File: src/rtl/axis_sync_fifo_ram.sv
// Storage for axis_sync_fifo: one synchronous write port, one asynchronous read port.
// Contents are never reset; the owner gates the read data when the entries are stale.
module axis_sync_fifo_ram #(
  parameter int DATA_WIDTH = 32,
  parameter int FIFO_LEN   = 16
) (
  input  logic                        i_clk,
  input  logic                        i_wr_en,
  input  logic [$clog2(FIFO_LEN)-1:0] i_wr_addr,
  input  logic [DATA_WIDTH-1:0]       i_wr_dat,
  input  logic [$clog2(FIFO_LEN)-1:0] i_rd_addr,
  output logic [DATA_WIDTH-1:0]       o_rd_dat
);

  logic [DATA_WIDTH-1:0] r_mem [FIFO_LEN];

  always_ff @(posedge i_clk) begin
    if (i_wr_en) begin
      r_mem[i_wr_addr] <= i_wr_dat;
    end
  end

  assign o_rd_dat = r_mem[i_rd_addr];

endmodule

File: src/rtl/axis_sync_fifo.sv
// First-word-fall-through AXI-Stream FIFO, one cycle input to output; tready/tvalid come only from registered pointers.
// Optional sticky overflow_o (write attempted while full) under AXIS_SYNC_FIFO_OVERFLOW_EN.
module axis_sync_fifo #(
  parameter int DATA_WIDTH = 32,
  parameter int FIFO_LEN   = 16
) (
  input  logic                        clk_i,
  input  logic                        reset_i,
  input  logic [DATA_WIDTH-1:0]       s_axis_in_tdata,
  input  logic                        s_axis_in_tvalid,
  output logic                        s_axis_in_tready,
  output logic [DATA_WIDTH-1:0]       m_axis_out_tdata,
  output logic                        m_axis_out_tvalid,
  input  logic                        m_axis_out_tready,
  output logic [$clog2(FIFO_LEN):0]   level_o,
  output logic                        empty_o,
`ifdef AXIS_SYNC_FIFO_OVERFLOW_EN
  output logic                        full_o,
  output logic                        overflow_o
`else
  output logic                        full_o
`endif
);

  localparam int AW = $clog2(FIFO_LEN);
  localparam int PW = AW + 1;

  if (FIFO_LEN < 2 || (FIFO_LEN & (FIFO_LEN - 1)) != 0) begin : g_bad_len
    $error("axis_sync_fifo: FIFO_LEN must be a power of two and at least 2");
  end

  logic [PW-1:0]         r_wr_ptr;
  logic [PW-1:0]         r_rd_ptr;
  logic [PW-1:0]         r_level;
  logic                  w_empty;
  logic                  w_full;
  logic                  w_wr;
  logic                  w_rd;
  logic [DATA_WIDTH-1:0] w_rd_dat;

  // Extra pointer MSB separates a full lap from an empty FIFO.
  assign w_empty = (r_wr_ptr == r_rd_ptr);
  assign w_full  = (r_wr_ptr[AW-1:0] == r_rd_ptr[AW-1:0]) && (r_wr_ptr[AW] != r_rd_ptr[AW]);
  assign w_wr    = s_axis_in_tvalid && !w_full;
  assign w_rd    = m_axis_out_tready && !w_empty;

  always_ff @(posedge clk_i or posedge reset_i) begin
    if (reset_i) begin
      r_wr_ptr <= '0;
      r_rd_ptr <= '0;
      r_level  <= '0;
    end else begin
      if (w_wr) r_wr_ptr <= r_wr_ptr + PW'(1);
      if (w_rd) r_rd_ptr <= r_rd_ptr + PW'(1);
      case ({w_wr, w_rd})
        2'b10:   r_level <= r_level + PW'(1);
        2'b01:   r_level <= r_level - PW'(1);
        default: r_level <= r_level;
      endcase
    end
  end

  axis_sync_fifo_ram #(
    .DATA_WIDTH(DATA_WIDTH),
    .FIFO_LEN  (FIFO_LEN)
  ) u_ram (
    .i_clk    (clk_i),
    .i_wr_en  (w_wr),
    .i_wr_addr(r_wr_ptr[AW-1:0]),
    .i_wr_dat (s_axis_in_tdata),
    .i_rd_addr(r_rd_ptr[AW-1:0]),
    .o_rd_dat (w_rd_dat)
  );

  // Array is unreset, so stale or X contents must not leak out while empty.
  assign m_axis_out_tdata  = w_empty ? '0 : w_rd_dat;
  assign m_axis_out_tvalid = !w_empty;
  assign s_axis_in_tready  = !w_full;
  assign level_o           = r_level;
  assign empty_o           = w_empty;
  assign full_o            = w_full;

`ifdef AXIS_SYNC_FIFO_OVERFLOW_EN
  logic r_overflow;

  always_ff @(posedge clk_i or posedge reset_i) begin
    if (reset_i) begin
      r_overflow <= 1'b0;
    end else if (s_axis_in_tvalid && w_full) begin
      r_overflow <= 1'b1;
    end
  end

  assign overflow_o = r_overflow;
`endif

endmodule

File: config.mk
export PLATFORM = asap7
export DESIGN_NAME = axis_sync_fifo
export DESIGN_NICKNAME = d
export VERILOG_FILES = /design/src/rtl/axis_sync_fifo_ram.sv /design/src/rtl/axis_sync_fifo.sv
export SDC_FILE = /design/constraint.sdc
export NUM_CORES = 1
export LEC_CHECK = 0
export BUFFER_PORTS_ARGS = -buffer_cell BUFx3_ASAP7_75t_R
export CAP_MARGIN = 20
export CORE_MARGIN = 0.75
export CORE_UTILIZATION = 28
export CORNER = WC
export CTS_CLUSTER_DIAMETER = 8
export DETAILED_ROUTE_END_ITERATION = 6
export PLACE_DENSITY = 0.55
export SETUP_SLACK_MARGIN = 20.0
export SYNTH_ARGS = -nofsm -noshare
export SYNTH_HDL_FRONTEND = slang
export SYNTH_SLANG_ARGS = --single-unit
File: constraint.sdc
# times in ps, capacitances in fF
create_clock -name clk_i -period 1580 [get_ports clk_i]
set_clock_uncertainty 5 [all_clocks]
set_input_delay 158 -clock clk_i [delete_from_list [all_inputs] [get_ports clk_i]]
set_output_delay 158 -clock clk_i [all_outputs]
set_load 1 [all_outputs]
File: asap7_excerpts/config.mk
# From asap7/config.mk (excerpt)
# A value set with ?= is a default, which the design's own settings replace.
export DONT_USE_CELLS          = *x1p*_ASAP7* *xp*_ASAP7*
export DONT_USE_CELLS          += SDF* ICG*
export MIN_ROUTING_LAYER       ?= M2
export MIN_CLK_ROUTING_LAYER   ?= M4
export MAX_ROUTING_LAYER       ?= M7
File: asap7_excerpts/tech.lef
# From asap7/lef/asap7_tech_1x_201209.lef (excerpt)
LAYER M2
  TYPE ROUTING ;
  DIRECTION HORIZONTAL ;
  WIDTH 0.018 ;
  PITCH 0.045 0.036 ;
END M2
LAYER M3
  TYPE ROUTING ;
  DIRECTION VERTICAL ;
  PITCH 0.036 ;
  WIDTH 0.018 ;
END M3
LAYER M4
  TYPE ROUTING ;
  DIRECTION HORIZONTAL ;
  PITCH 0.048 ;
  WIDTH 0.024 ;
END M4
LAYER M5
  TYPE ROUTING ;
  DIRECTION VERTICAL ;
  PITCH 0.048 ;
  WIDTH 0.024 ;
END M5
LAYER M6
  TYPE ROUTING ;
  DIRECTION HORIZONTAL ;
  PITCH 0.064 ;
  WIDTH 0.032 ;
END M6
LAYER M7
  TYPE ROUTING ;
  DIRECTION VERTICAL ;
  PITCH 0.064 ;
  WIDTH 0.032 ;
  TYPE ROUTING ;
  DIRECTION VERTICAL ;
END M7
# From asap7/lef/asap7sc7p5t_28_R_1x_220121a.lef (excerpt)
SITE asap7sc7p5t
  CLASS CORE ;
  SIZE 0.054 BY 0.270 ;
END asap7sc7p5t
File: asap7_excerpts/setRC.tcl
# From asap7/setRC.tcl (excerpt)
# kohm/um and fF/um, for estimates until the routed wires are extracted.
set_layer_rc -layer M2 -resistance 4.62311E-02 -capacitance 1.84542E-01
set_layer_rc -layer M3 -resistance 3.63251E-02 -capacitance 1.53955E-01
set_layer_rc -layer M4 -resistance 2.03083E-02 -capacitance 1.89434E-01
set_layer_rc -layer M5 -resistance 1.93005E-02 -capacitance 1.71593E-01
set_layer_rc -layer M6 -resistance 1.18619E-02 -capacitance 1.76146E-01
set_layer_rc -layer M7 -resistance 1.25311E-02 -capacitance 1.47030E-01
set_wire_rc -signal -resistance 3.23151E-02 -capacitance 1.73323E-01
set_wire_rc -clock -resistance 5.13971E-02 -capacitance 1.44549E-01
File: asap7_excerpts/cells.lib
/* Parts of the Liberty data used for synthesis and timing (excerpt, values as in the source).
   Cells: for some kinds of gate, the type with the most total area after synthesis (run 1). Some
   cells of the worst setup path after layout (run 1) are included. Delay tables are given for some
   arcs of that path. Further tables are examples, with their first few index points only. Units and
   nominal conditions, the same in each file, are given once. Everything else is left out. */
/* asap7/lib/NLDM/asap7sc7p5t_AO_RVT_SS_nldm_211120.lib.gz */
library (asap7sc7p5t_AO_RVT_SS_nldm_211120) {
  delay_model : table_lookup;
  capacitive_load_unit (1,ff);
  leakage_power_unit : "1pW";
  time_unit : "1ps";
  voltage_unit : "1V";
  nom_temperature : 100;
  nom_voltage : 0.63;
  operating_conditions (PVT_0P63V_100C) {
    process : 1;
    temperature : 100;
    voltage : 0.63;
  }
  cell (AO21x2_ASAP7_75t_R) {
    area : 0.10206;
    leakage_power () {
      value : 2239.41;
    }
    pin (Y) {
      direction : output;
      function : "(A1 * A2) + (B)";
    }
    pin (A1) {
      direction : input;
      capacitance : 0.514953;
    }
    pin (A2) {
      direction : input;
      capacitance : 0.529686;
    }
    pin (B) {
      direction : input;
      capacitance : 0.530288;
    }
  }
}
/* asap7/lib/NLDM/asap7sc7p5t_INVBUF_RVT_SS_nldm_220122.lib.gz */
library (asap7sc7p5t_INVBUF_RVT_SS_nldm_211120) {
  lu_table_template (delay_template_7x7_x1) {
    variable_1 : input_net_transition;
    variable_2 : total_output_net_capacitance;
  }
  cell (BUFx3_ASAP7_75t_R) {
    area : 0.08748;
    pin (Y) {
      direction : output;
      function : "A";
      timing () {
        related_pin : "A";
        timing_sense : positive_unate;
        timing_type : combinational;
        cell_rise (delay_template_7x7_x1) {
          index_1 ("5, 10, 20, 40, 80, 160, 320");
          index_2 ("1.44, 2.88, 5.76, 11.52, 23.04, 46.08, 92.16");
          values ( \
            "21.6123, 25.3873, 32.0785, 44.7256, 69.5331, 118.873, 217.384", \
            "23.3848, 27.1437, 33.8478, 46.5008, 71.3093, 120.657, 219.173", \
            "27.1431, 30.8771, 37.5719, 50.2205, 75.0318, 124.384, 222.905", \
            "33.8486, 37.6256, 44.2903, 56.9299, 81.7746, 131.14, 229.669", \
            "43.5504, 47.4832, 54.324, 67.0602, 91.8163, 141.166, 239.709", \
            "57.0291, 61.3566, 68.4197, 81.1013, 105.991, 155.123, 253.688", \
            "75.1665, 80.082, 87.7301, 100.672, 125.284, 174.562, 273.628" \
          );
        }
      }
    }
    pin (A) {
      direction : input;
      capacitance : 0.587707;
    }
  }
}
/* asap7/lib/NLDM/asap7sc7p5t_OA_RVT_SS_nldm_211120.lib.gz */
library (asap7sc7p5t_OA_RVT_SS_nldm_211120) {
  cell (OA211x2_ASAP7_75t_R) {
    area : 0.11664;
    leakage_power () {
      value : 2244.72;
    }
    pin (Y) {
      direction : output;
      function : "(A1 * B * C) + (A2 * B * C)";
    }
    pin (A1) {
      direction : input;
      capacitance : 0.452518;
    }
    pin (A2) {
      direction : input;
      capacitance : 0.481403;
    }
    pin (B) {
      direction : input;
      capacitance : 0.364942;
    }
    pin (C) {
      direction : input;
      capacitance : 0.375156;
    }
  }
}
/* asap7/lib/NLDM/asap7sc7p5t_SEQ_RVT_SS_nldm_220123.lib */
library (asap7sc7p5t_SEQ_RVT_SS_nldm_220123) {
  lu_table_template (delay_template_7x7) {
    variable_1 : input_net_transition;
    variable_2 : total_output_net_capacitance;
  }
  power_lut_template (passive_power_template_7x1) {
    variable_1 : input_transition_time;
  }
  cell (DFFASRHQNx1_ASAP7_75t_R) {
    area : 0.37908;
    pin (QN) {
      direction : output;
      function : "IQN";
      timing () {
        related_pin : "CLK";
        timing_sense : non_unate;
        timing_type : rising_edge;
        cell_rise (delay_template_7x7) {
          index_1 ("5, 10, 20, 40, 80, 160, 320");
          index_2 ("0.72, 1.44, 2.88, 5.76, 11.52, 23.04, 46.08");
          values ( \
            "75.4111, 83.5419, 97.0244, 119.339, 158.132, 232.379, 380.235", \
            "77.2531, 85.3986, 98.8772, 121.191, 159.987, 234.236, 382.081", \
            "80.9714, 89.1247, 102.605, 124.919, 163.711, 237.961, 385.814", \
            "87.9139, 96.0466, 109.524, 131.846, 170.7, 245.036, 392.446", \
            "98.813, 106.946, 120.426, 142.748, 181.592, 255.913, 403.476", \
            "114.235, 122.371, 135.837, 158.144, 196.988, 271.286, 418.959", \
            "135.732, 143.872, 157.338, 179.663, 218.5, 292.651, 440.443" \
          );
        }
      }
    }
    pin (CLK) {
      direction : input;
      capacitance : 0.433982;
    }
    pin (D) {
      direction : input;
      capacitance : 0.527811;
    }
    pin (RESETN) {
      direction : input;
      capacitance : 0.704025;
    }
    pin (SETN) {
      direction : input;
      capacitance : 1.02641;
    }
    ff (IQN,IQNN) {
      clear : "!SETN";
      clocked_on : "CLK";
      next_state : "!D";
      preset : "!RESETN";
    }
  }
  cell (DFFHQNx1_ASAP7_75t_R) {
    area : 0.2916;
    leakage_power () {
      value : 3148.24;
    }
    pin (QN) {
      direction : output;
      function : "IQN";
    }
    pin (CLK) {
      direction : input;
      capacitance : 0.446638;
      internal_power () {
        when : "(!D * !QN)";
        fall_power (passive_power_template_7x1) {
          index_1 ("5, 10");
          values ( \
            "0.451302, 0.449199" \
          );
        }
      }
    }
    pin (D) {
      direction : input;
      capacitance : 0.524726;
    }
    ff (IQN,IQNN) {
      clocked_on : "CLK";
      next_state : "!D";
    }
  }
}
/* asap7/lib/NLDM/asap7sc7p5t_SIMPLE_RVT_SS_nldm_211120.lib.gz */
library (asap7sc7p5t_SIMPLE_RVT_SS_nldm_211120) {
  cell (NAND2x1_ASAP7_75t_R) {
    area : 0.08748;
    leakage_power () {
      value : 1019.9;
    }
    pin (Y) {
      direction : output;
      function : "(!A) + (!B)";
    }
    pin (A) {
      direction : input;
      capacitance : 0.924899;
    }
    pin (B) {
      direction : input;
      capacitance : 0.924444;
    }
  }
  cell (NOR2x1_ASAP7_75t_R) {
    area : 0.08748;
    leakage_power () {
      value : 1352.53;
    }
    pin (Y) {
      direction : output;
      function : "(!A * !B)";
    }
    pin (A) {
      direction : input;
      capacitance : 0.940205;
    }
    pin (B) {
      direction : input;
      capacitance : 0.955654;
    }
  }
}
* Cells and area after synthesis (run 1), for the excerpt's cell types
** Instances and area
- DFFHQNx1 :: count 512, total area 149.299 sq um
- NAND2x1 :: count 482, total area 42.165 sq um
- OA211x2 :: count 261, total area 30.443 sq um
- NOR2x1 :: count 296, total area 25.894 sq um
- AO21x2 :: count 212, total area 21.637 sq um
- DFFASRHQNx1 :: count 15, total area 5.686 sq um
- BUFx3 :: count 47, total area 4.112 sq um
- types not in the excerpt (28) :: count 967, total area 89.273 sq um
- total :: count 2792, total area 368.510 sq um

* Worst setup path after layout (run 1), arc by arc
Extracted parasitics: loads include the wires, and delays are computed at the effective capacitance, not at the whole load.
** Launch
- Path type :: reg-to-output
- Clock arrival at the launching flip-flop :: 140.5 ps
** Arcs
- DFFASRHQNx1 :: arc CLK to QN, edges rise to rise, input wire delay 0.0 ps, slew at the input 23.3 ps, load capacitance 2.13 fF, cell delay 96.6 ps, output arrival 237.1 ps
- BUFx3 :: arc A to Y, edges rise to rise, input wire delay 0.1 ps, slew at the input 52.1 ps, load capacitance 40.61 fF, cell delay 112.1 ps, output arrival 349.4 ps
- BUFx5 :: arc A to Y, edges rise to rise, input wire delay 10.4 ps, slew at the input 219.7 ps, load capacitance 62.37 fF, cell delay 148.7 ps, output arrival 508.5 ps
- BUFx6f :: arc A to Y, edges rise to rise, input wire delay 26.7 ps, slew at the input 219.7 ps, load capacitance 74.84 fF, cell delay 109.4 ps, output arrival 644.6 ps
- NAND2x1 :: arc A to Y, edges rise to fall, input wire delay 70.3 ps, slew at the input 292.1 ps, load capacitance 0.44 fF, cell delay 28.7 ps, output arrival 743.5 ps
- OA211x2 :: arc B to Y, edges fall to fall, input wire delay 0.0 ps, slew at the input 42.2 ps, load capacitance 0.51 fF, cell delay 61.4 ps, output arrival 805.0 ps
- OA33x2 :: arc A2 to Y, edges fall to fall, input wire delay 0.0 ps, slew at the input 26.4 ps, load capacitance 1.27 fF, cell delay 65.4 ps, output arrival 870.4 ps
- AND3x1 :: arc C to Y, edges fall to fall, input wire delay 0.2 ps, slew at the input 27.0 ps, load capacitance 1.20 fF, cell delay 32.5 ps, output arrival 903.0 ps
- BUFx3 :: arc A to Y, edges fall to fall, input wire delay 0.2 ps, slew at the input 21.3 ps, load capacitance 1.11 fF, cell delay 29.7 ps, output arrival 933.0 ps
** End of the path
- Arrival :: 933.1 ps
- Required time :: 1417.0 ps
- Slack :: 483.9 ps

==> impl_results.md, run 1 <==
- Number of different library cells in the post-synthesis netlist: 35
- Num Clock Sinks: 527
- Post-DR vias/cell: 7.60
- Final #Nets: 2738
- Depth of the CTS H-tree: 2
- Slack of the worst reg-to-reg path: 700 ps
- Residual antenna-violating net count after detailed routing: 0
- Setup TNS: 0 ps
- Run status: completed
- Starting DRC count in detailed routing: 440
- Number of global-route vias before repair: 20053
- Leading cell types by count after synthesis: DFFHQNx1_ASAP7_75t_R (512), NAND2x1_ASAP7_75t_R (482), NOR2x1_ASAP7_75t_R (296)
- Number of buffers inserted by port buffering: 76
- Final weighted congestion in routability-driven placement: 0.517
- Synth-to-layout area growth: 3.67%
- Quantity of hold-fixing buffers added after cts: 0
- Final setup fails: 0
- Antenna Diode Count: 0
- Via Count: 23312
- Tightest Hold Check Type: primary input to flip-flop
- Count of standard-cell rows: 134
- I/O pin total: 77
- First-pass GRT wire length: 11.7 mm
- RSZ-0062 raised after global routing: no
- Sequential fraction of the synthesis area: 42.1%
- Max FO, Critical Path: 94
- Syn Inst Count: 2792
- Wirelength, routed: 7.91 mm
- Number of buffers inserted during clock tree synthesis: 40
- Maximum Capacitance Violations: 0
- Area of the core region: 1310 sq um
- Share of the clock period used by the worst path: 69.4%
- Worst setup path startpoint: r_rd_ptr[1]$_DFFE_PP0P_
- Power per Cell Area: 4840 nW/um^2
- Dominant cell by count in the synthesized netlist: DFFHQNx1_ASAP7_75t_R
- Half-perimeter wire length after detailed placement: 4.27 mm
- Largest net degree at the start of global routing: 112
- Tmin final: 1096 ps
- DRC violation count after routing: 0
- Synth Cell Area: 369 sq um
- Detail-routed net length per standard cell: 2.58 um
- Number of buffers on the longest clock path: 3
- Fmax: 912 MHz
- Final Hold Viols: 0
- Horizontal die dimension: 37.8 um
- Design Power: 1.85 mW
- Relative max-transition margin: 8.64%
- Fraction of final layout cells sized beyond drive strength 1: 33.9%
- Residual overflow from global routing: 0
- Slew @ Worst Pin: 292 ps
- Cell accounting for the most synthesized area: DFFHQNx1_ASAP7_75t_R
- CTS clock-pin slew for the worst setup and hold paths: 23 ps
- Global-route usage over all layers: 6.48%
- Cell types with the largest area share after synthesis: DFFHQNx1_ASAP7_75t_R (41%), NAND2x1_ASAP7_75t_R (11%), OA211x2_ASAP7_75t_R (8.3%), NOR2x1_ASAP7_75t_R (7.0%), AO21x2_ASAP7_75t_R (5.9%)
- Worst R2R Path Depth: 13
- Startpoint kind of the worst setup timing path: flip-flop
- Launch instance of the worst min-delay path: s_axis_in_tdata[29]
- Flop and latch count out of synthesis: 527
- TritonCTS clock tree: built
- TritonRoute pass-1 iters: 4
- Peak VDD IR: 1.31 mV
- Clock insertion delay at the later pin of the skew report: 141 ps
- CP arrival: 933 ps
- Die Span Y: 37.8 um
- Kind of end point of the critical path: output pin
- Worst Hold Slack: 58.2 ps
- Worst min-delay path endpoint: u_ram.r_mem[13][29]$_DFFE_PP_
- Capturing point of the worst reg2reg path: level_o[3]$_DFFE_PP0P_
- Share of the synthesized area in the top cell type: 40.5%
- Origin of the critical flop-to-flop path: r_rd_ptr[0]$_DFFE_PP0P_
- Synth Area per Inst: 0.132 sq um
- Leakage power of the design: 4060 nW
- Cell chosen for the clock root: BUFx8_ASAP7_75t_R
- Die ar.: 1430 sq um
- Most used flip-flop cell after synthesis: DFFHQNx1_ASAP7_75t_R
- Worst Hold Path Cells: 2
- Final max-slew violation count: 0
- Yosys synthesis warning count: 1
- Category of the most critical setup path: flip-flop to output pin
- Post-CTS Setup Bufs: 0
- Asr flop ratio synth: 2.85%
- Required @ worst endpoint: 1417 ps
- Post-CTS resize count: 0
- Effective utilization at floorplan: 28.1%
[registers in the layout, indices dropped and copies added (netlist names)]
register	count
r_wr_ptr	5
level_o	5
r_rd_ptr	5
u_ram.r_mem	512
[how the worst max path moves through the flow]
stage                             endpoint  cells past startpoint
global route          m_axis_out_tdata[10]                      8
finish                m_axis_out_tdata[13]                      8
detailed placement    m_axis_out_tdata[10]                      8
floorplan           level_o[3]$_DFFE_PP0P_                     15
global placement      m_axis_out_tdata[10]                      8
CTS                   m_axis_out_tdata[10]                      8
[per-stage QoR]
stage               worst slack [ps]  area, sq um  utilization, %  instances
finish                           484          382            29.1       3066
global route                     453          382            29.1       3066
CTS                              500          382            29.1       3066
detailed placement               653          363            27.7       2994
global placement                 657          363            27.7       2994
floorplan                        829          369               -       2806
[final cells by class]
cell class	count	area [sq um]
timing repair buffer	109	10.2
tie	15	0.656
clock buffer	46	13.2
tap	336	9.80
fill	5844	929
clock inverter	26	6.30
sequential	527	155
inverter	275	12.1
multi-input combinational	1732	175
[placed cells by master, fill, tap and decap left out, drive strengths merged]
master	count
DFFHQN	512
CKINVDC	14
OR3	9
INV	287
BUF	155
OA211	261
AO21	293
OAI21	64
NOR2	296
DFFASRHQN	15
AND3	41
OR4	4
XNOR2	14
AND5	9
AND2	11
TIEHI	15
AOI21	2
NAND3	5
AND4	4
NAND2	482
OA21	160
FA	2
OA22	1
OR2	2
OA33	64
XOR2	8
[cell families (layout without fill, tap and decap cells)]
kind of cell / Yosys count / count (layout) / synth area share [%]
flip-flops: 527 / 527 / 42.1
other: 1 / 15 / 0.0119
adder cells (fa/ha/maj): 2 / 2 / 0.111
AO/OA/AOI/OAI: 845 / 845 / 25.1
buffers and inverters: 532 / 456 / 10.5
XOR/XNOR: 22 / 22 / 0.969
AND/OR/NAND/NOR: 863 / 863 / 21.2
[worst max-delay path, stage by stage (launching register included)]
cell                     delay [ps]
DFFASRHQNx1_ASAP7_75t_R          97
BUFx3_ASAP7_75t_R               112
BUFx5_ASAP7_75t_R               149
BUFx6f_ASAP7_75t_R              109
NAND2x1_ASAP7_75t_R              29
OA211x2_ASAP7_75t_R              61
OA33x2_ASAP7_75t_R               65
AND3x1_ASAP7_75t_R               32
BUFx3_ASAP7_75t_R                30
[power breakdown]
part	switching, mW	internal, mW	total (mW)
registers	0.122	0.610	0.734
logic	0.348	0.477	0.827
clock network	0.137	0.152	0.289
total	0.607	1.24	1.85
[metal layers]
| metal | part of all wire [%] | vias to the layer above | global-route usage [%] | routed length [um] |
|---|---|---|---|---|
| M1 | - | 9056 | - | - |
| M2 | 46 | 13319 | 16.5 | 3610 |
| M3 | 46 | 805 | 12.6 | 3670 |
| M4 | 5.9 | 132 | 1.27 | 466 |
| M5 | 2.1 | 0 | 1.08 | 163 |
| M6 | 0 | 0 | 0 | 0 |
| M7 | 0 | - | 0 | 0 |
(Power assumes the default switching activity.)
==> inputs of run 2 (changes only) <==
- PLACE_DENSITY: 0.55 -> 0.57
- clock period: 1580 -> 920 ps (I/O delays scaled with it)
==> run 2 against run 1 <==
Worst setup slack worse by 420 ps. Register-to-register slack worse by 530 ps. Die area unchanged. Global-route usage about the same. Routed wire length down 0.43%. Combinational power up 73%. Via count up 0.12%. Largest power group unchanged. Cell area up 0.51%.
==> impl_results.md, run 2 (synthesis results as in run 1) <==
- Run status: completed
- Horizontal die dimension: 37.8 um
- Final setup fails: 0
- Sequential standard cell area: 155 sq um
- Area of the core region: 1310 sq um
- Share of the clock period used by the worst path: 92.8%
- Number of buffers inserted during clock tree synthesis: 37
- Placed cell count: 3011
- TritonRoute pass-1 iters: 4
- Peak VDD IR: 2.74 mV
- Starting DRC count in detailed routing: 514
- Num Clock Sinks: 527
- Final max-slew violation count: 0
- Die Span Y: 37.8 um
- Worst Hold Slack: 8.51 ps
- Fraction of final layout cells sized beyond drive strength 1: 34.5%
- Top library cells by usage in the layout, fill and taps aside: DFFHQNx1_ASAP7_75t_R (512), NAND2x1_ASAP7_75t_R (482), NOR2x1_ASAP7_75t_R (296)
- Flip-flop count of the largest register after layout: 512
- Detail-routed net length per standard cell: 2.54 um
- Post-DR vias/cell: 7.54
- Setup WS pre-CTS: 183 ps
- Power per Cell Area: 8250 nW/um^2
- I/O pin total: 77
- Tmin final: 854 ps
- TritonCTS clock tree: built
- Leakage power of the design: 4110 nW
- Max FO, Critical Path: 84
- Die ar.: 1430 sq um
- M4 wire length: 390 um
- Worst-path cell with the longest stage delay: BUFx5_ASAP7_75t_R
- Residual antenna-violating net count after detailed routing: 0
- Required @ worst endpoint: 823 ps
- Post-CTS Setup Bufs: 0
- RSZ-0062 raised after global routing: no
- Final core area utilization: 29.3%
- Count of non-filler cells in the finished layout: 3095
- Worst-case setup margin in the final layout: 66.1 ps
- First-pass GRT wire length: 11.7 mm
- Residual overflow from global routing: 0
- Tightest Hold Check Type: primary input to flip-flop
- CP arrival: 757 ps
- Kind of end point of the critical path: output pin
- Startpoint kind of the worst setup timing path: flip-flop
- Cell chosen for the clock root: BUFx8_ASAP7_75t_R
- Routed length on M2: 3.52 mm
- Total area of multi-input combinational cells: 175 sq um
- Number of global-route vias before repair: 20243
- Commonest non-fill, non-tap cell in the layout: DFFHQNx1_ASAP7_75t_R
- Category of the most critical setup path: flip-flop to output pin
- Global-route usage over all layers: 6.46%
- Wirelength, routed: 7.88 mm
- Final weighted congestion in routability-driven placement: 0.518
- Count of standard-cell rows: 134
- Via Count: 23341
- Final Hold Viols: 0
- Depth of the CTS H-tree: 2
- Largest net degree at the start of global routing: 87
- Fmax: 1170 MHz
- CTS clock-pin slew for the worst setup and hold paths: 23 ps
- Setup TNS: 0 ps
- Register bank with the most flops: u_ram.r_mem
- Largest stage delay, worst path: 139 ps
- Antenna Diode Count: 0
- Half-perimeter wire length after detailed placement: 4.47 mm
- Maximum Capacitance Violations: 0
- Routed wl M3: 3.80 mm
- Sequence of cells on the critical path: BUFx6f -> BUFx5 -> NAND2x1 -> OA211x2 -> OA33x2 -> AND3x1 -> BUFx3
- Clock insertion delay at the later pin of the skew report: 139 ps
- Number of buffers inserted by port buffering: 76
- Number of buffers on the longest clock path: 3
- FILL cells: 5839
- Relative max-transition margin: 16.3%
- DRC violation count after routing: 0
- Slew @ Worst Pin: 268 ps
- Final #Nets: 2773
- Effective utilization at floorplan: 28.1%
- Synth-to-layout area growth: 4.19%
-- run 2: cell types whose count changed in the layout (fill, tap and decap cells not counted), moves of 3 or more --
cell | previous run | this run
BUFx2_ASAP7_75t_R | 10 | 32
INVx3_ASAP7_75t_R | 7 | 1
BUFx3_ASAP7_75t_R | 81 | 90
BUFx5_ASAP7_75t_R | 13 | 17
CKINVDCx11_ASAP7_75t_R | 5 | 2
BUFx16f_ASAP7_75t_R | 35 | 32
-- run 2: cell type report --
type | count | area share, %
inverter | 275 | 3.16
clock inverter | 17 | 1.25
tap | 336 | 2.55
tie | 15 | 0.171
clock buffer | 46 | 3.52
sequential | 527 | 40.4
multi-input combinational | 1732 | 45.5
timing repair buffer | 147 | 3.48
-- run 2: per-stage QoR --
| stage | instance area, sq um | power [mW] |
|---|---|---|
| final | 384 | 3.17 |
| after global routing | 384 | 3.29 |
| after CTS | 383 | 3.19 |
| after detailed placement | 364 | 2.71 |
| after global placement | 364 | 2.70 |
| after floorplan | 369 | 2.51 |
-- run 2: routing by layer --
metal / GRT usage, % / vias to the layer above / part of all wire (%)
M6: 0 / 0 / 0
M3: 13.1 / 738 / 48
M4: 1.06 / 122 / 5.0
M7: 0 / - / 0
M5: 1.12 / 0 / 2.1
M1: - / 9121 / -
M2: 16.1 / 13360 / 45
-- run 2: final timing paths --
| check | slack (ps) | cells after the start | to | startpoint |
|---|---|---|---|---|
| max reg2reg | 166 | 12 | level_o[3]$_DFFE_PP0P_ | r_wr_ptr[0]$_DFFE_PP0P_ |
| max in group asynchronous | 834 | 3 | level_o[1]$_DFFE_PP0P_ | reset_i |
| max | 66 | 7 | m_axis_out_tdata[10] | r_rd_ptr[1]$_DFFE_PP0P_ |
| min in group asynchronous | 27 | 3 | r_wr_ptr[4]$_DFFE_PP0P_ | reset_i |
| min | 9 | 2 | u_ram.r_mem[13][20]$_DFFE_PP_ | s_axis_in_tdata[20] |
| min reg2reg | 71 | 1 | u_ram.r_mem[10][10]$_DFFE_PP_ | u_ram.r_mem[10][10]$_DFFE_PP_ |
-- run 2: what timing repair did --
item / CTS / global route
setup endpoints to repair: 0 / 2
gates resized for setup: 0 / 1
hold endpoints to repair: 71 / 28
hold buffers: 13 / 8
-- run 2: where the power goes --
group	switching (mW)	leakage [nW]	internal, mW	total, mW
combinational	0.607	2120	0.822	1.43
sequential	0.206	1650	1.05	1.26
clock	0.221	343	0.260	0.481
total	1.03	4110	2.13	3.17
-- run 2: worst max-delay path, delay by kind of cell (launching register included) --
kind,cells,cell delay (ps)
simple gates,2,64
compound gates,2,127
buf+inv,3,267
flops,1,103
==> inputs of run 3 (changes only) <==
- CORE_MARGIN: 0.75 -> 0.5
==> run 3 against run 2 <==
Die area shrank 2.6%. Sequential cell count unchanged. Cell count about the same. Clock power grew 0.8%. Via count rose by 1.1%. Cell area is 0.18% higher. Register-to-register slack worse by 2 ps. Utilization up 0.052 points. Hold slack improved by 1.1 ps. Fmax is 2.6% lower. Sequential share of layout area down 0.072 points.
==> impl_results.md, run 3 (synthesis results as in run 1) <==
- Clock insertion delay at the later pin of the skew report: 137 ps
- Half-perimeter wire length after detailed placement: 4.44 mm
- First-pass GRT wire length: 11.8 mm
- Tightest Hold Check Type: primary input to flip-flop
- Category of the most critical setup path: flip-flop to output pin
- Worst R2R Path Depth: 12
- Worst Hold Path Cells: 2
- Post-CTS Setup Bufs: 0
- Share of the clock period used by the worst path: 95.3%
- Commonest non-fill, non-tap cell in the layout: DFFHQNx1_ASAP7_75t_R
- Final Hold Viols: 0
- Num Clock Sinks: 527
- Kind of end point of the critical path: output pin
- Depth of the CTS H-tree: 2
- Area of the core region: 1310 sq um
- Number of buffers on the longest clock path: 3
- Die ar.: 1390 sq um
- Sequence of cells on the critical path: BUFx5 -> BUFx6f -> NAND2x1 -> OA211x2 -> OA33x2 -> AND3x1 -> BUFx3
- Placed cell area: 364 sq um
- Residual antenna-violating net count after detailed routing: 0
- CP arrival: 780 ps
- Antenna Diode Count: 0
- Via Count: 23600
- Post-route cell area: 385 sq um
- Capturing point of the worst reg2reg path: level_o[3]$_DFFE_PP0P_
- Number of global-route vias before repair: 20088
- Wirelength, routed: 7.95 mm
- Relative max-transition margin: 17.0%
- Placed cell count: 3007
- Largest net degree at the start of global routing: 88
- Horizontal die dimension: 37.3 um
- Top library cells by usage in the layout, fill and taps aside: DFFHQNx1_ASAP7_75t_R (512), NAND2x1_ASAP7_75t_R (482), NOR2x1_ASAP7_75t_R (296)
- Leakage power of the design: 4120 nW
- TritonCTS clock tree: built
- Post-DR vias/cell: 7.62
- Sequential standard cell area: 155 sq um
- Final core area utilization: 29.3%
- I/O pin total: 77
- Register bank with the most flops: u_ram.r_mem
- Global-route usage over all layers: 6.71%
- Fraction of final layout cells sized beyond drive strength 1: 34.6%
- Flip-flop count of the largest register after layout: 512
- Startpoint kind of the worst setup timing path: flip-flop
- TritonRoute pass-1 iters: 4
- Count of non-filler cells in the finished layout: 3098
- CTS clock-pin slew for the worst setup and hold paths: 21 ps
- Slew @ Worst Pin: 266 ps
- Largest stage delay, worst path: 142 ps
- Maximum Capacitance Violations: 0
- Run status: completed
- Required @ worst endpoint: 823 ps
- Origin of the critical flop-to-flop path: r_wr_ptr[3]$_DFFE_PP0P_
- Worst-path cell with the longest stage delay: DFFASRHQNx1_ASAP7_75t_R
- Final #Nets: 2772
- Tmin final: 877 ps
- Number of buffers inserted during clock tree synthesis: 37
- Slack of the worst reg-to-reg path: 164 ps
- Design Power: 3.17 mW
- Effective utilization at floorplan: 28.1%
- Number of buffers inserted by port buffering: 76
- Starting DRC count in detailed routing: 662
- Power per Cell Area: 8240 nW/um^2
- Setup TNS: 0 ps
- FILL cells: 5782
- Residual overflow from global routing: 0
- Fmax: 1140 MHz
- Die Span Y: 37.3 um
- DRC violation count after routing: 0
- Final max-slew violation count: 0
- Final weighted congestion in routability-driven placement: 0.520
- Total area of multi-input combinational cells: 175 sq um
- Max FO, Critical Path: 66
- Detail-routed net length per standard cell: 2.57 um
- Worst min-delay path endpoint: u_ram.r_mem[12][17]$_DFFE_PP_
- Count of standard-cell rows: 134
- Launch instance of the worst min-delay path: s_axis_in_tdata[17]
- Synth-to-layout area growth: 4.38%
- Cell chosen for the clock root: BUFx8_ASAP7_75t_R
- Final setup fails: 0
- RSZ-0062 raised after global routing: yes
- Peak VDD IR: 3.02 mV
## run 3: changes by cell type in the layout (fill, tap and decap cells not counted), moves of 2 or more
cell                    before  now
BUFx3_ASAP7_75t_R           90   85
INVx6_ASAP7_75t_R            3    1
CKINVDCx14_ASAP7_75t_R       2    0
INVx3_ASAP7_75t_R            1    3
BUFx5_ASAP7_75t_R           17   13
BUFx4f_ASAP7_75t_R           2    4
BUFx6f_ASAP7_75t_R           8   14
CKINVDCx11_ASAP7_75t_R       2    4
BUFx2_ASAP7_75t_R           32   36
## run 3: routing by layer
layer	wire length (um)	global-route usage [%]	part of all wire (%)	up-vias
M3	3800	13.4	48	884
M4	467	1.09	5.9	121
M5	138	0.995	1.7	2
M7	0	0	0	-
M1	-	-	-	9122
M6	3	0	0.038	0
M2	3540	17.1	45	13471
## run 3: critical path, delay by kind of cell, from the launching register on
kind | cells | cell delay [ps]
DFF | 1 | 142
buffers and inverters | 3 | 245
AOI/OAI and AO/OA | 2 | 122
and+or+nand+nor | 2 | 59
## run 3: power breakdown
group	internal (mW)	switching, mW	total, mW
combinational	0.823	0.602	1.43
sequential	1.05	0.210	1.26
clock	0.263	0.222	0.485
total	2.13	1.03	3.17
## run 3: layout make-up
class / instances / share of cell area [%]
clock buffers: 50 / 3.60
clock inverters: 17 / 1.30
inverters: 275 / 3.15
multi-input cells: 1732 / 45.4
flip-flops and latches: 527 / 40.3
well taps: 336 / 2.55
tie cells: 15 / 0.171
repair buffers: 146 / 3.51
## run 3: worst max path at each step
stage | start | to | slack [ps] | cells after the start
3_3_place_gp | r_wr_ptr[3]$_DFFE_PP0P_ | level_o[3]$_DFFE_PP0P_ | 179 | 12
2_1_floorplan | r_rd_ptr[2]$_DFFE_PP0P_ | level_o[3]$_DFFE_PP0P_ | 169 | 15
5_1_grt | r_rd_ptr[1]$_DFFE_PP0P_ | m_axis_out_tdata[9] | 16 | 7
6_report | r_rd_ptr[1]$_DFFE_PP0P_ | m_axis_out_tdata[17] | 43 | 7
4_1_cts | r_rd_ptr[1]$_DFFE_PP0P_ | m_axis_out_tdata[9] | 24 | 7
3_5_place_dp | r_wr_ptr[3]$_DFFE_PP0P_ | level_o[3]$_DFFE_PP0P_ | 175 | 12
## run 3: per-stage QoR
| step | hold slack [ps] | setup slack [ps] |
|---|---|---|
| global placement | 71.3 | 179 |
| global route | 0.522 | 16.3 |
| finish | 9.60 | 43.3 |
| detailed placement | 71.8 | 175 |
| CTS | 0.466 | 23.6 |
| floorplan | 69.2 | 169 |
## run 3: repair_timing
action / CTS / global route
endpoints found under the hold margin: 104 / 8
gates resized for setup: 0 / 5
endpoints found under the setup margin: 0 / 13
hold buffers: 20 / 4
